[src/rtl/s_mem_arbiter_pkg.sv]
// rtl/s_mem_arbiter_pkg.sv - shared constants, state type and index helpers for the S-memory arbiter
package rc4_mem_pkg;

  localparam int N_REQ = 3;
  localparam int AW    = 8;
  localparam int DW    = 8;
  localparam int IW    = (N_REQ > 1) ? $clog2(N_REQ) : 1;

  localparam int REQ_INIT = 0;
  localparam int REQ_KSA  = 1;
  localparam int REQ_PRGA = 2;

  typedef enum logic [1:0] {
    IDLE,
    OWN,
    DRAIN
  } arb_state_t;

  // Index of the set bit in a one-hot vector (0 when empty).
  function automatic logic [IW-1:0] onehot_to_idx(input logic [N_REQ-1:0] oh);
    logic [IW-1:0] idx;
    idx = '0;
    for (int k = 0; k < N_REQ; k++) begin
      if (oh[k]) idx = IW'(k);
    end
    return idx;
  endfunction

  // Successor index, wrapping from the last requester back to 0.
  function automatic logic [IW-1:0] next_idx(input logic [IW-1:0] idx);
    return (idx == IW'(N_REQ - 1)) ? '0 : idx + 1'b1;
  endfunction

endpackage

[src/rtl/s_mem_arbiter_if.sv]
// rtl/s_mem_arbiter_if.sv - requester-side bundle between the RC4 phase FSMs and the arbiter
interface s_mem_arbiter_if;
  import rc4_mem_pkg::*;

  logic [N_REQ-1:0]    req;
  logic [N_REQ*AW-1:0] addr;
  logic [N_REQ*DW-1:0] wdata;
  logic [N_REQ-1:0]    wren;
  logic [N_REQ-1:0]    gnt;
  logic [DW-1:0]       rdata;
  logic [N_REQ-1:0]    rvalid;

  // Phase FSM side: raises requests and drives accesses, receives grant and read data.
  modport master (
    output req, addr, wdata, wren,
    input  gnt, rdata, rvalid
  );

  // Arbiter side.
  modport slave (
    input  req, addr, wdata, wren,
    output gnt, rdata, rvalid
  );

endinterface

[src/rtl/s_mem_pick.sv]
// rtl/s_mem_pick.sv - combinational rotating-priority picker over the request vector
module s_mem_pick
  import rc4_mem_pkg::*;
(
  input  logic [N_REQ-1:0] req,
  input  logic [IW-1:0]    start,
  output logic [N_REQ-1:0] winner,
  output logic             valid
);

  // Scan from the start pointer upward, wrapping, and take the first request seen.
  always_comb begin
    int idx;
    winner = '0;
    valid  = 1'b0;
    idx    = 0;
    for (int k = 0; k < N_REQ; k++) begin
      idx = int'(start) + k;
      if (idx >= N_REQ) idx = idx - N_REQ;
      if (!valid && req[idx]) begin
        winner[idx] = 1'b1;
        valid       = 1'b1;
      end
    end
  end

endmodule

[src/rtl/s_mem_arbiter.sv]
// rtl/s_mem_arbiter.sv - locked-grant arbiter sharing the single-port S-memory between RC4 phases
module s_mem_arbiter
  import rc4_mem_pkg::*;
#(
  parameter int ROUND_ROBIN = 0
) (
  input  logic                 clk,
  input  logic                 reset,
  s_mem_arbiter_if.slave       bus,
  output logic [AW-1:0]        mem_addr,
  output logic [DW-1:0]        mem_wdata,
  output logic                 mem_wren,
  input  logic [DW-1:0]        mem_q,
  output logic                 busy,
  output logic                 viol
);

  arb_state_t       state_q, state_d;
  logic [N_REQ-1:0] gnt_q, gnt_d;
  logic [IW-1:0]    owner_q, owner_d;
  logic [IW-1:0]    rr_ptr_q, rr_ptr_d;
  logic [N_REQ-1:0] rvalid_q, rvalid_d;
  logic             viol_q, viol_d;

  logic [IW-1:0]    pick_start;
  logic [N_REQ-1:0] pick_winner;
  logic             pick_valid;

  logic             owner_req;
  logic             access;
  logic             rd_issue;

  // Fixed priority is the rotating picker pinned to start at index 0.
  assign pick_start = (ROUND_ROBIN != 0) ? rr_ptr_q : '0;

  s_mem_pick u_pick (
    .req    (bus.req),
    .start  (pick_start),
    .winner (pick_winner),
    .valid  (pick_valid)
  );

  assign owner_req = bus.req[owner_q];
  assign access    = (state_q == OWN) && owner_req;
  assign rd_issue  = access && !bus.wren[owner_q];

  // Next-state, grant bookkeeping and per-cycle RAM port mux.
  always_comb begin
    state_d   = state_q;
    gnt_d     = gnt_q;
    owner_d   = owner_q;
    rr_ptr_d  = rr_ptr_q;
    mem_addr  = '0;
    mem_wdata = '0;
    mem_wren  = 1'b0;

    case (state_q)
      IDLE: begin
        if (pick_valid) begin
          state_d = OWN;
          gnt_d   = pick_winner;
          owner_d = onehot_to_idx(pick_winner);
        end
      end
      OWN: begin
        if (owner_req) begin
          mem_addr  = bus.addr[owner_q*AW +: AW];
          mem_wdata = bus.wdata[owner_q*DW +: DW];
          // A write must never land while reset is asserted.
          mem_wren  = bus.wren[owner_q] && !reset;
        end else begin
          state_d = DRAIN;
          gnt_d   = '0;
          if (ROUND_ROBIN != 0) rr_ptr_d = next_idx(owner_q);
        end
      end
      DRAIN: begin
        state_d = IDLE;
      end
      default: begin
        state_d = IDLE;
        gnt_d   = '0;
      end
    endcase

    // Reads answer one cycle later, on the owner's lane only.
    rvalid_d = rd_issue ? gnt_q : '0;
    // Any write attempt from a lane that does not hold the grant is latched.
    viol_d   = viol_q | (|(bus.wren & ~gnt_q));
  end

  // State, grant, pointer, read-valid and violation registers.
  always_ff @(posedge clk) begin
    if (reset) begin
      state_q  <= IDLE;
      gnt_q    <= '0;
      owner_q  <= '0;
      rr_ptr_q <= '0;
      rvalid_q <= '0;
      viol_q   <= 1'b0;
    end else begin
      state_q  <= state_d;
      gnt_q    <= gnt_d;
      owner_q  <= owner_d;
      rr_ptr_q <= rr_ptr_d;
      rvalid_q <= rvalid_d;
      viol_q   <= viol_d;
    end
  end

  assign bus.gnt    = gnt_q;
  assign bus.rvalid = rvalid_q;
  assign bus.rdata  = mem_q;
  assign busy       = (state_q != IDLE);
  assign viol       = viol_q;

endmodule

[src/flat_wrapper.sv]
// flat-port wrapper written by rule: the top's interface ports become plain ports
module s_mem_arbiter_flat import rc4_mem_pkg::*;
#(
  parameter int ROUND_ROBIN = 0
)
  (clk, reset, mem_addr, mem_wdata, mem_wren, mem_q, busy, viol, bus_req, bus_addr, bus_wdata, bus_wren, bus_gnt, bus_rdata, bus_rvalid);
  s_mem_arbiter_if bus_i ();
  input  logic clk;
  input  logic reset;
  output logic [AW-1:0] mem_addr;
  output logic [DW-1:0] mem_wdata;
  output logic mem_wren;
  input  logic [DW-1:0] mem_q;
  output logic busy;
  output logic viol;
  input wire logic [$bits(bus_i.req)-1:0] bus_req;
  input wire logic [$bits(bus_i.addr)-1:0] bus_addr;
  input wire logic [$bits(bus_i.wdata)-1:0] bus_wdata;
  input wire logic [$bits(bus_i.wren)-1:0] bus_wren;
  output wire logic [$bits(bus_i.gnt)-1:0] bus_gnt;
  output wire logic [$bits(bus_i.rdata)-1:0] bus_rdata;
  output wire logic [$bits(bus_i.rvalid)-1:0] bus_rvalid;
  assign bus_i.req = bus_req;
  assign bus_i.addr = bus_addr;
  assign bus_i.wdata = bus_wdata;
  assign bus_i.wren = bus_wren;
  assign bus_gnt = bus_i.gnt;
  assign bus_rdata = bus_i.rdata;
  assign bus_rvalid = bus_i.rvalid;
  s_mem_arbiter #(.ROUND_ROBIN(ROUND_ROBIN)) u_core (.clk(clk), .reset(reset), .bus(bus_i), .mem_addr(mem_addr), .mem_wdata(mem_wdata), .mem_wren(mem_wren), .mem_q(mem_q), .busy(busy), .viol(viol));
endmodule
[config.mk]
export PLATFORM = ihp-sg13g2
export DESIGN_NAME = s_mem_arbiter_flat
export DESIGN_NICKNAME = d
export VERILOG_FILES = /design/src/rtl/s_mem_arbiter_pkg.sv /design/src/rtl/s_mem_arbiter_if.sv /design/src/rtl/s_mem_pick.sv /design/src/rtl/s_mem_arbiter.sv /design/src/flat_wrapper.sv
export SDC_FILE = /design/constraint.sdc
export NUM_CORES = 1
export LEC_CHECK = 0
export BUFFER_PORTS_ARGS = -buffer_cell sg13g2_buf_4
export CORE_UTILIZATION = 40
export DETAILED_ROUTE_END_ITERATION = 6
export PLACE_DENSITY_LB_ADDON = 0.08
export SYNTH_ARGS = -nofsm -noshare
export SYNTH_HDL_FRONTEND = slang
export SYNTH_SLANG_ARGS = --single-unit
[constraint.sdc]
create_clock -name clk -period 1.45 [get_ports clk]
set_input_delay 0.0725 -clock clk [delete_from_list [all_inputs] [get_ports clk]]
set_output_delay 0.0725 -clock clk [all_outputs]
set_load 0.005 [all_outputs]
# After elaboration in Yosys (flattened, before gate mapping)
# Cells that the tools add are included.
dict set report totals {
  regBits 11
  out_inout_bits 33
  wordCells 57
}
dict set report classes {
  order_cmp 1
  eq_ne 4
  n_shift 2
  muxes 24
  bitwise_logic 5
  reduce_logical 16
}
# op count
set ops {}
lappend ops {{24-bit by 6-bit indexed part select with 8-bit output} 2}
lappend ops {{8-bit 2-to-1 mux} 4}
lappend ops {{1-bit 2-to-1 mux} 9}
lappend ops {{3-bit 2-to-1 mux} 3}
lappend ops {{3-bit case mux with 3 select lines} 1}
lappend ops {{2-bit 2-to-1 mux} 4}
lappend ops {{1-bit logical AND} 5}
lappend ops {{1-bit binary-select mux with 2-bit select} 2}
lappend ops {{1-bit logical NOT} 4}
lappend ops {{2-bit case mux with 2 select lines} 1}
lappend ops {{2-bit AND reduction} 2}
lappend ops {{3-bit AND} 1}
lappend ops {{2-bit by 3-bit < comparator with 1-bit output (second input constant)} 1}
lappend ops {{3-bit inverter} 1}
lappend ops {{3-bit AND reduction} 1}
lappend ops {{3-bit OR reduction} 1}
lappend ops {{2-bit by 1-bit == test with 1-bit output (second input constant)} 1}
lappend ops {{2-bit == test (second input constant)} 1}
lappend ops {{2-bit logical NOT} 1}
lappend ops {{2-bit by 1-bit != test with 1-bit output (second input constant)} 1}
lappend ops {{2-bit != test (second input constant)} 1}
lappend ops {{1-bit inverter} 2}
lappend ops {{2-bit nonzero test} 1}
lappend ops {{2-bit OR reduction} 1}
lappend ops {{1-bit bitwise OR} 1}

# Longest topological paths before layout
# Gate-level depths: netlist (run 1).
dict set report logic_depth {
  ltp_word 9
  ltp_mapped 6
  depth_no_buf 5
}

# By module
# From an unflattened synthesis (run 1), not the netlist that was laid out.
dict set report hier_totals {
  hier_cells 131
  hier_area_um2 1775.6
}
# mod n_inst cells_each area_per_inst_um2
set by_module_without_submodules {}
lappend by_module_without_submodules {s_mem_arbiter 1 117 1652.2}
lappend by_module_without_submodules {s_mem_pick 1 14 123.4}

# Worst setup path before layout (run 1)
# Ideal clock, no wire load.
dict set report synth_path {
  path_type {flip-flop to flip-flop}
  from {reg u_core.owner_q[0]}
  to {reg u_core.rvalid_q[0] (netlist: u_core.bus.rvalid[0])}
  setup_time_ns 0.116
  t_arrival_ns 0.775
  required_time_ns 1.334
  slack_ns 0.559
  stages_incl_launch_ff 6
  path_buffers 1
  period_less_slack_ns 0.891
  path_cell_list {dfrbpq_1 -> buf_8 -> mux2_1 -> a22oi_1 -> and3_1 -> and2_1}
}
dict set report synth_via {
  elab_chain_len 6
  word_cells_on_any_way 9
  cone_classes {4 x mux; 1 x bitwise; 4 x reduce/logical}
}
# element line
set synth_rtl {}
lappend synth_rtl {{start, declared} s_mem_arbiter.sv:20} ;# logic [IW-1:0] owner_q, owner_d;
lappend synth_rtl {{start signal, assigned} s_mem_arbiter.sv:104} ;# owner_q <= owner_d;
lappend synth_rtl {{1-bit binary-select mux with 2-bit select, on equally long branches} {s_mem_arbiter.sv:43, s_mem_arbiter.sv:45}}
lappend synth_rtl {{1-bit 2-to-1 mux, on equally long branches} {s_mem_arbiter.sv:43, s_mem_arbiter.sv:45}}
lappend synth_rtl {{1-bit logical AND or 1-bit logical NOT (tied branches)} {s_mem_arbiter.sv:44, s_mem_arbiter.sv:45}}
lappend synth_rtl {{1-bit logical AND (*)} s_mem_arbiter.sv:45} ;# assign rd_issue = access && !bus.wren[owner_q];
lappend synth_rtl {{1-bit inverter (no line) (*)} -}
lappend synth_rtl {{2-bit OR reduction (no line) (*)} -}
lappend synth_rtl {{end signal, assigned} s_mem_arbiter.sv:106} ;# rvalid_q <= rvalid_d;
lappend synth_rtl {{end, declared} s_mem_arbiter.sv:22} ;# logic [N_REQ-1:0] rvalid_q, rvalid_d;
# Mark *: on every way between the ends. The rest lies on a longest branch, timed or not. The select of a mux whose other input is x is not followed.
# A chain may end at the register's enable or synchronous reset.

# Worst setup path after layout (run 1)
dict set report layout_path {
  from {reg u_core.owner_q[0]}
  to {out mem_addr[2]}
}
dict set report layout_via {
  elab_chain_len 4
  word_cells_on_any_way 5
  cone_classes {1 x shift; 4 x mux}
}
# element line
set layout_rtl {}
lappend layout_rtl {{parallel branches: the longest is 2 deep, another holds 24-bit by 6-bit indexed part select with 8-bit output} -}
lappend layout_rtl {{8-bit 2-to-1 mux (*)} s_mem_arbiter.sv:66} ;# if (owner_req) begin
lappend layout_rtl {{8-bit 2-to-1 mux (*)} s_mem_arbiter.sv:57} ;# case (state_q)
lappend layout_rtl {{end, declared} flat_wrapper.sv:10} ;# output logic [AW-1:0] mem_addr;
# Every way passes the cells marked *. The select of a mux whose other input is x is not followed.

==> results of run 1 <==
registers in the layout (all words and copies together), names as in the netlist:
name / flops
u_core.bus.gnt: 3
u_core.bus.rvalid: 3
u_core.owner_q: 2
u_core.state_q: 2
u_core.viol: 1
Yosys cell counts (all sizes together):
master,number,share of area
a21oi,3,0.015
nor3,4,0.020
and3,1,0.0071
a22oi,19,0.12
nor2,24,0.12
nand3,1,0.0051
nor4,1,0.0061
a221oi,1,0.0081
nand3b,1,0.0071
or3,1,0.0071
and2,4,0.020
dfrbpq,11,0.30
mux2,19,0.19
o21ai,4,0.020
inv,6,0.019
buf,14,0.093
nor2b,5,0.028
nand2,2,0.0081
tiehi,1,0.0041
repair_timing:
action	4_1_cts	5_1_grt
setup buffers	2	1
resized for setup	0	1
setup endpoints to repair	3	13
power breakdown:
part           internal (W)  total [W]  switching, W
combinational      0.000180   0.000297      0.000117
sequential         0.000426   0.000435    0.00000950
clock             0.0000435   0.000109     0.0000650
metal layers:
metal	routed length, µm	vias up	part of all wire
Metal2	3260	545	0.59
Metal4	57	0	0.010
Metal5	0	-	0
Metal3	2250	21	0.40
Metal1	-	606	-
cell type report:
cell class	count	area [µm²]	share of cell area
Timing Repair Buffer	91	1260	0.422
Sequential cell	11	539	0.181
Tie cell	11	79.8	0.0268
Clock buffer	3	27.2	0.00914
Clock inverter	1	5.44	0.00183
Inverter	6	34.5	0.0116
Multi-Input combinational cell	90	1040	0.348
kinds of logic (layout without fill, tap and decap cells):
logic type	Yosys count	after routing
and+or+nand+nor	44	44
AOI/OAI and AO/OA	27	27
buffers and inverters	20	101
muxes	19	19
other	1	11
DFF	11	11
worst register-to-register path, delay by kind of cell (launching register included):
kind                   cells  stage delay (ps)
buffers and inverters      1              190
AND/OR/NAND/NOR            3              350
AO/OA/AOI/OAI              1              120
flip-flops                 1              280
worst min-delay path by stage:
stage          startpoint           endpoint  cells after the start
4_1_cts             reset  u_core.owner_q[0]                      2
6_report            reset  u_core.owner_q[0]                      2
3_5_place_dp     mem_q[2]       bus_rdata[2]                      0
2_1_floorplan       reset        u_core.viol                      1
3_3_place_gp     mem_q[2]       bus_rdata[2]                      0
5_1_grt             reset  u_core.owner_q[0]                      2
per-stage QoR:
stage / setup TNS, ps / total power, W / area [µm²]
after floorplan: 0 / 0.000589 / 1850
after global placement: 0 / 0.000723 / 2920
after detailed placement: 0 / 0.000732 / 2920
after CTS: 0 / 0.000838 / 2960
after global routing: -26.8 / 0.000877 / 2980
final: 0 / 0.000841 / 2980
cells in the final DEF, fill, tap and decap left out:
master | synthesis | final
a21oi_1 | 3 | 3
buf_1 | 10 | 8
nor3_1 | 4 | 4
nor2b_1 | 4 | 4
buf_4 | 1 | 82
nor4_1 | 1 | 1
inv_1 | 5 | 6
nor2b_2 | 1 | 1
dfrbpq_1 | 11 | 11
or3_1 | 1 | 1
nand3b_1 | 1 | 1
nor2_2 | 10 | 10
a221oi_1 | 1 | 1
nor2_1 | 14 | 14
and2_1 | 4 | 4
a22oi_1 | 19 | 19
nand3_1 | 1 | 1
and3_1 | 1 | 1
buf_2 | 1 | 4
o21ai_1 | 4 | 4
inv_2 | 1 | 1
mux2_2 | 1 | 1
mux2_1 | 18 | 18
tiehi | 1 | 11
nand2_1 | 2 | 2
==> flow_metrics.py, run 1 <==
metrics = {
    "outcome": {
        "outcome": "finished, final reports clean",
    },
    "power": {
        "peakVddDrop_mv": 5.27,
        "power.leakage_nw": 106,
        "power.density_cell_area_nw_per_um2": 282,
    },
    "clock_network": {
        "cts.hold.buffers_added": 0,
        "number_of_buffers_inserted_during_clock_tree_synthesis": 3,
        "cts_tree": "done",
        "clkSlewWorstSetupHoldPaths_ps": 70,
        "insertion_delay_ps": 170,
        "clock_tree.htree_level_count": 1,
        "cts_root_buf": "buf_2",
        "ctsLongestPathBuffers": 2,
        "clock_sinks": 11,
    },
    "sta": {
        "final_critical_path_setup_slack_ps": 106,
        "slew_headroom": 0.913,
        "drv_fanout": 0,
        "drv_slew": 0,
        "hold_viol_final": 0,
        "setup_viol": 0,
        "final.setup_skew_ps": 7.94,
        "clock.fmax_mhz": 744,
        "fin_hold_ws_ps": 60.8,
        "final.min_clock_period_ps": 1340,
        "timing_worst_slew_pin_value_ps": 217,
        "final_min_period_over_clock_period": 0.927,
    },
    "route": {
        "post_drt_wl_per_cell_um": 26.2,
        "post_drt_via_cell_ratio": 5.50,
        "ant_nets": 0,
        "initialDrtViolationCount": 55,
        "remaining_drc_errors": 0,
        "num_vias": 1172,
        "route.final.wire_length_um": 5570,
        "drt-pass1-iter-count": 4,
    },
    "critical_path": {
        "crit_path_start": "u_core.owner_q[0]",
        "startpoint_type": "register",
        "reg2reg_depth": 5,
        "r2r_setup_slack_ps": 390,
        "end_kind": "primary output",
        "cell_seen_most_often_among_critical_path_stages": "buf_4",
        "rr_endpoint": "u_core.bus.rvalid[2]",
        "worstReg2RegStart": "u_core.owner_q[0]",
        "critPathBufInv": 3,
        "setup.worst_path.class": "reg -> out",
        "cp_slowest_stage_delay_ps": 260,
        "crit_path_top_delay_cell": "dfrbpq_1",
        "path_cells": "mux2_1 -> mux2_2 -> nand3b_1 -> buf_4 -> buf_1 -> nor2_1 -> buf_4",
        "critPathArrivalTime_ps": 1270,
        "path_max_fanout": 7,
        "crit_required_ps": 1380,
        "critical-path-top-delay-family": "buffers and inverters",
        "path_depth": 7,
        "worstSetupEndpoint": "mem_addr[2]",
    },
    "floorplan": {
        "io_pins": 97,
        "floorplan.rows": 17,
        "floorplan.initialDensity": 0.419,
        "floorplan.die.height_um": 102,
        "dieArea_um2": 10400,
        "total_number_of_tap_cells": 0,
        "die_w_um": 102,
        "design.core.area_um2": 4260,
    },
    "logic_synthesis": {
        "yosysSeqAreaShare": 0.303,
        "netlist_instances": 122,
        "synthesis.yosys.warnings": 1,
        "synth_cell_types": 27,
        "synth-seq-cells": 11,
        "synth-compound-area-share": 0.160,
        "largest_family_of_logic_cells_by_synthesized_area": "simple AND/OR/NAND/NOR gates",
        "post_synth_and_or_nand_nor_area_fraction": 0.227,
        "synth-xor-area-share": 0,
        "avgSynthCellArea_um2": 14.6,
        "post_synth_mux_area_share": 0.195,
        "syn-cell-area_um2": 1780,
    },
    "global_route": {
        "global_route.peak_usage_layer": "Metal2",
        "grt_overflow": 0,
        "grt_max_degree": 9,
        "grt_antenna_before_repair": 0,
        "use_metal4": 0,
        "gr-usage-all-layers": 0.0733,
        "grt_pass1_vias": 1185,
        "global_route_wire_length_before_repair_um": 8470,
        "metal2_capacity_usage_during_global_routing": 0.203,
        "global_route.usage.metal3": 0.104,
    },
    "place": {
        "dp_hpwl_um": 4850,
        "routability_congestion": 0.580,
        "place_ws_ps": 206,
        "place.port_buffers": 80,
        "place_inst": 206,
    },
    "worst_hold_path": {
        "worstHoldPathType": "in -> reg",
    },
    "finish": {
        "fillers": 218,
        "final_layout_size_suffix_gt1_frac": 0.465,
        "postLayoutCoreUtil": 0.700,
        "finish.net_count": 278,
        "area.growth.synth_to_final_pct": 67.2,
        "finish.cell_count_without_fillers": 213,
        "antenna_cells_inserted": 0,
    },
    "flow_run": {
        "max-cap-violations": 0,
    },
}
Note: power is estimated with default switching activity, not from simulation.
==> run 2: changes to the inputs <==
Settings changed: CTS_CLUSTER_DIAMETER set to 120, SETUP_SLACK_MARGIN set to 0.3.
==> run 2 against run 1 <==
Compared with the run above:
- critical path type unchanged
- critical path depth unchanged
- non-clock buffer count increased by 5
- largest power group unchanged
- cell area is 5.5% higher
- global-route usage up 0.37 points
- critical endpoint is now mem_wdata[7]
==> flow_metrics.py, run 2 (synthesis gave the netlist of run 1 again) <==
metrics = {
    "outcome": {
        "outcome": "finished, final reports clean",
    },
    "route": {
        "ant_nets": 0,
        "num_vias": 1189,
        "initialDrtViolationCount": 76,
        "drt-pass1-iter-count": 4,
        "post_drt_via_cell_ratio": 5.45,
        "remaining_drc_errors": 0,
        "route.final.wire_length_um": 5800,
        "post_drt_wl_per_cell_um": 26.6,
    },
    "power": {
        "fin_total_pwr_w": 0.000880,
        "power.density_cell_area_nw_per_um2": 280,
        "peakVddDrop_mv": 5.30,
        "power.leakage_nw": 102,
    },
    "finish": {
        "area.growth.synth_to_final_pct": 76.4,
        "antenna_cells_inserted": 0,
        "mostFrequentLayoutCell": "buf_4",
        "final_layout_size_suffix_gt1_frac": 0.505,
        "finish.net_count": 283,
        "most-common-layout-cells": "buf_4 (79), a22oi_1 (19), mux2_1 (18), nor2_2 (15), tiehi (11)",
        "finish.cell_count_without_fillers": 218,
    },
    "floorplan": {
        "floorplan.die.height_um": 102,
        "design.core.area_um2": 4260,
        "total_number_of_tap_cells": 0,
        "floorplan.initialDensity": 0.419,
        "dieArea_um2": 10400,
        "io_pins": 97,
        "die_w_um": 102,
        "floorplan.rows": 17,
    },
    "sta": {
        "fin_hold_ws_ps": 65.6,
        "slew_headroom": 0.913,
        "drv_fanout": 0,
        "timing_worst_slew_pin_value_ps": 218,
        "hold_viol_final": 0,
        "final.setup_skew_ps": 6.00,
        "setup_viol": 0,
        "final_critical_path_setup_slack_ps": 241,
        "clock.fmax_mhz": 827,
        "setup-tns-final_ps": 0,
        "drv_slew": 0,
        "grt_setup_unrepaired": "true",
        "final_min_period_over_clock_period": 0.834,
        "final.min_clock_period_ps": 1210,
    },
    "global_route": {
        "grt_max_degree": 9,
        "gr-usage-all-layers": 0.0770,
        "global_route_wire_length_before_repair_um": 8870,
        "global_route.usage.metal3": 0.106,
        "use_metal4": 0,
        "metal2_capacity_usage_during_global_routing": 0.218,
        "grt_antenna_before_repair": 0,
        "grt_overflow": 0,
        "global_route.peak_usage_layer": "Metal2",
        "grt_pass1_vias": 1217,
    },
    "critical_path": {
        "critical-path-top-delay-family": "buffers and inverters",
        "critPathBufInv": 3,
        "setup.worst_path.class": "reg -> out",
        "startpoint_type": "register",
        "cp_slowest_stage_delay_ps": 230,
        "critPathArrivalTime_ps": 1140,
        "crit_path_top_delay_cell": "dfrbpq_2",
        "r2r_setup_slack_ps": 430,
        "path_cells": "mux2_1 -> mux2_2 -> nand3b_1 -> buf_4 -> buf_8 -> nor2_1 -> buf_4",
        "crit_required_ps": 1380,
        "cell_seen_most_often_among_critical_path_stages": "buf_4",
        "path_max_fanout": 6,
        "end_kind": "primary output",
    },
    "clock_network": {
        "clock_sinks": 11,
        "clock_tree.htree_level_count": 1,
        "clkSlewWorstSetupHoldPaths_ps": 70,
        "ctsLongestPathBuffers": 2,
        "insertion_delay_ps": 170,
        "cts.hold.buffers_added": 0,
        "cts_tree": "done",
        "number_of_buffers_inserted_during_clock_tree_synthesis": 3,
        "cts_root_buf": "buf_2",
    },
    "worst_hold_path": {
        "worstHoldPathType": "in -> reg",
    },
    "place": {
        "routability_congestion": 0.580,
        "place_inst": 206,
        "place_ws_ps": 206,
        "place.port_buffers": 80,
        "dp_hpwl_um": 4850,
    },
    "flow_run": {
        "max-cap-violations": 0,
    },
}
## run 2: cell count changes in the layout (fill, tap and decap cells not counted), sizes merged
cell  delta
buf      +5
## run 2: cell type report
class                   count  area [µm²]
repair buffers             96        1390
fillers                   198        1110
multi-input cells          90        1060
flip-flops and latches     11         541
tie cells                  11        79.8
inverters                   6        34.5
clock buffers               3        27.2
clock inverters             1        5.44
## run 2: through the flow
stage | util | area [µm²]
after detailed placement | 0.685 | 2920
final | 0.738 | 3140
after floorplan | - | 1850
after global routing | 0.738 | 3140
after CTS | 0.726 | 3090
after global placement | 0.685 | 2920
## run 2: report_power, final
group	switching (W)	internal [W]
clock	0.0000645	0.0000435
sequential	0.00000926	0.000426
combinational	0.000129	0.000207
## run 2: final timing paths
| check | cells past startpoint | from | endpoint |
|---|---|---|---|
| min reg2reg | 1 | u_core.bus.gnt[0] | u_core.bus.rvalid[0] |
| max reg2reg | 6 | u_core.owner_q[0] | u_core.bus.rvalid[2] |
| min | 2 | reset | u_core.owner_q[0] |
| max | 7 | u_core.owner_q[0] | mem_wdata[7] |
## run 2: repair_timing
item / CTS / global route
pin swaps: 4 / 0
setup endpoints to repair: 20 / 17
setup buffers: 7 / 1
gates resized for setup: 17 / 3
## run 2: per-layer routing
metal / up-vias / share of wire / wire length [µm]
Metal5: - / 0 / 0
Metal4: 0 / 0.010 / 58
Metal3: 20 / 0.39 / 2280
Metal2: 556 / 0.60 / 3450
Metal1: 613 / - / -
==> run 3: changes to the inputs <==
Clock period 1.45 ns to 1.2 ns, I/O delays scaled along.
==> run 3 against run 2 <==
Compared with the run above:
- count of clock-buffer cells in the layout did not move
- sequential power rose by 20%
- critical path depth rose by 1
- worst hold slack got worse by 14 ps
- largest power group unchanged
- wire length rose by 3.7%
- first-iteration DRC count fell by 29%
- utilization rose by 4.9 points
- power rose by 27%
- combinational power rose by 35%
==> flow_metrics.py, run 3 (synthesis gave the netlist of run 1 again) <==
metrics = {
    "power": {
        "peakVddDrop_mv": 5.26,
        "power.density_cell_area_nw_per_um2": 332,
        "power.leakage_nw": 97.9,
    },
    "floorplan": {
        "total_number_of_tap_cells": 0,
        "floorplan.initialDensity": 0.419,
        "floorplan.die.height_um": 102,
        "dieArea_um2": 10400,
        "io_pins": 97,
        "die_w_um": 102,
        "design.core.area_um2": 4260,
        "floorplan.rows": 17,
    },
    "place": {
        "dp_hpwl_um": 4920,
        "routability_congestion": 0.586,
        "place.port_buffers": 80,
    },
    "sta": {
        "slew_headroom": 0.937,
        "setup-tns-final_ps": 0,
        "hold_viol_final": 0,
        "final_min_period_over_clock_period": 0.998,
        "grt_setup_unrepaired": "true",
        "timing_worst_slew_pin_value_ps": 157,
        "fin_hold_ws_ps": 51.2,
        "final.min_clock_period_ps": 1200,
        "setup_viol": 0,
        "drv_slew": 0,
        "drv_fanout": 0,
        "final.setup_skew_ps": 8.13,
        "clock.fmax_mhz": 835,
    },
    "finish": {
        "most-common-layout-cells": "buf_4 (65), buf_8 (22), a22oi_1 (19), mux2_1 (18), nor2_2 (17)",
        "mostFrequentLayoutCell": "buf_4",
        "final_layout_size_suffix_gt1_frac": 0.520,
        "postLayoutCoreUtil": 0.788,
        "area.growth.synth_to_final_pct": 88.2,
        "area_of_combinational_cells_with_multiple_inputs_um2": 1080,
        "fillers": 175,
        "final-seq-area_um2": 541,
        "finish.net_count": 290,
        "antenna_cells_inserted": 0,
    },
    "clock_network": {
        "cts_root_buf": "buf_2",
        "clkSlewWorstSetupHoldPaths_ps": 80,
        "clock_tree.htree_level_count": 1,
        "cts_tree": "done",
        "ctsLongestPathBuffers": 2,
        "clock_sinks": 11,
        "number_of_buffers_inserted_during_clock_tree_synthesis": 3,
        "insertion_delay_ps": 170,
    },
    "worst_hold_path": {
        "min-delay-start": "reset",
        "worstHoldPathCells": 2,
        "worst_hold_path.endpoint": "u_core.owner_q[0]",
        "worstHoldPathType": "in -> reg",
    },
    "flow_run": {
        "max-cap-violations": 0,
    },
    "route": {
        "route.final.wire_length_um": 6010,
        "initialDrtViolationCount": 54,
        "remaining_drc_errors": 0,
        "route.metal4.wl_um": 93,
        "post_drt_wl_per_cell_um": 26.7,
        "ant_nets": 0,
        "drt-pass1-iter-count": 4,
        "post_drt_via_cell_ratio": 5.20,
        "num_vias": 1171,
        "route.layer.metal2.wl_um": 3620,
        "metal3WireLength_um": 2300,
    },
    "global_route": {
        "global_route_wire_length_before_repair_um": 9120,
        "grt_overflow": 0,
        "grt_pass1_vias": 1233,
        "grt_max_degree": 9,
        "gr-usage-all-layers": 0.0799,
        "grt_antenna_before_repair": 0,
    },
    "outcome": {
        "outcome": "finished, final reports clean",
    },
    "critical_path": {
        "reg2reg_depth": 7,
        "critPathArrivalTime_ps": 1140,
        "setup.worst_path.class": "reg -> out",
        "startpoint_type": "register",
        "rr_endpoint": "u_core.bus.rvalid[1]",
        "r2r_setup_slack_ps": 90,
        "path_max_fanout": 4,
        "cell_seen_most_often_among_critical_path_stages": "buf_8",
        "cp_slowest_stage_delay_ps": 220,
        "crit_required_ps": 1140,
        "worstReg2RegStart": "u_core.owner_q[0]",
        "path_cells": "mux2_1 -> mux2_2 -> nand3b_1 -> buf_1 -> buf_2 -> buf_8 -> nor2_2 -> buf_8",
        "crit_path_top_delay_cell": "dfrbpq_2",
        "end_kind": "primary output",
    },
}
-- run 3: cell types whose count changed in the layout (fill, tap and decap cells not counted) --
cell    change
buf_8      +17
buf_4      -14
buf_1       +3
buf_2       +2
nor2_1      -2
nor2_2      +2
buf_16      -1
nor4_1      -1
nor4_2      +1
-- run 3: timing repair --
item	CTS	global route
resized for setup	39	6
hold buffers	0	0
pin swaps	19	6
endpoints found under the setup margin	23	25
setup buffers	9	2
-- run 3: cell type report --
| type | count | area share |
|---|---|---|
| Timing Repair Buffer | 103 | 0.473 |
| Multi-Input combinational cell | 90 | 0.322 |
| Clock buffer | 3 | 0.00812 |
| Inverter | 6 | 0.0103 |
| Sequential cell | 11 | 0.161 |
| Tie cell | 11 | 0.0238 |
| Clock inverter | 1 | 0.00162 |
-- run 3: how the worst max path moves through the flow --
| stage | from | endpoint | slack [ps] |
|---|---|---|---|
| 2_1_floorplan | u_core.owner_q[0] | u_core.bus.rvalid[0] | 310 |
| 3_3_place_gp | u_core.owner_q[0] | mem_addr[3] | 120 |
| 3_5_place_dp | u_core.owner_q[0] | mem_addr[2] | 80 |
| 4_1_cts | u_core.owner_q[0] | mem_addr[3] | 20 |
| 5_1_grt | u_core.owner_q[0] | mem_wdata[3] | -60 |
| 6_report | u_core.owner_q[0] | mem_addr[6] | 2 |
-- run 3: stage by stage --
step                std cells  worst slack, ps  area [µm²]  power, W
CTS                       223             15.3        3290   0.00109
floorplan                 132              309        1850  0.000712
global placement          210              115        2940  0.000879
detailed placement        210             77.9        2940  0.000889
finish                    225             1.96        3350   0.00111
global route              225            -63.4        3350   0.00116
-- run 3: where the power goes --
| group | internal (W) | switching (W) |
|---|---|---|
| Combinational | 0.000284 | 0.000167 |
| Sequential | 0.000514 | 0.0000102 |
| Clock | 0.0000528 | 0.0000846 |
| Total | 0.000851 | 0.000262 |
-- run 3: metal layers --
metal | global-route usage | vias to the layer above | share of wire
Metal5 | 0 | - | 0
Metal4 | 0 | 0 | 0.015
Metal3 | 0.110 | 24 | 0.38
Metal2 | 0.227 | 519 | 0.60
Metal1 | - | 628 | -
-- run 3: worst max-delay path: cells and delay by family, from the launching register on --
| kind | cells | cell delay (ps) |
|---|---|---|
| mux | 2 | 270 |
| buf+inv | 4 | 320 |
| simple gates | 2 | 160 |
| flops | 1 | 220 |
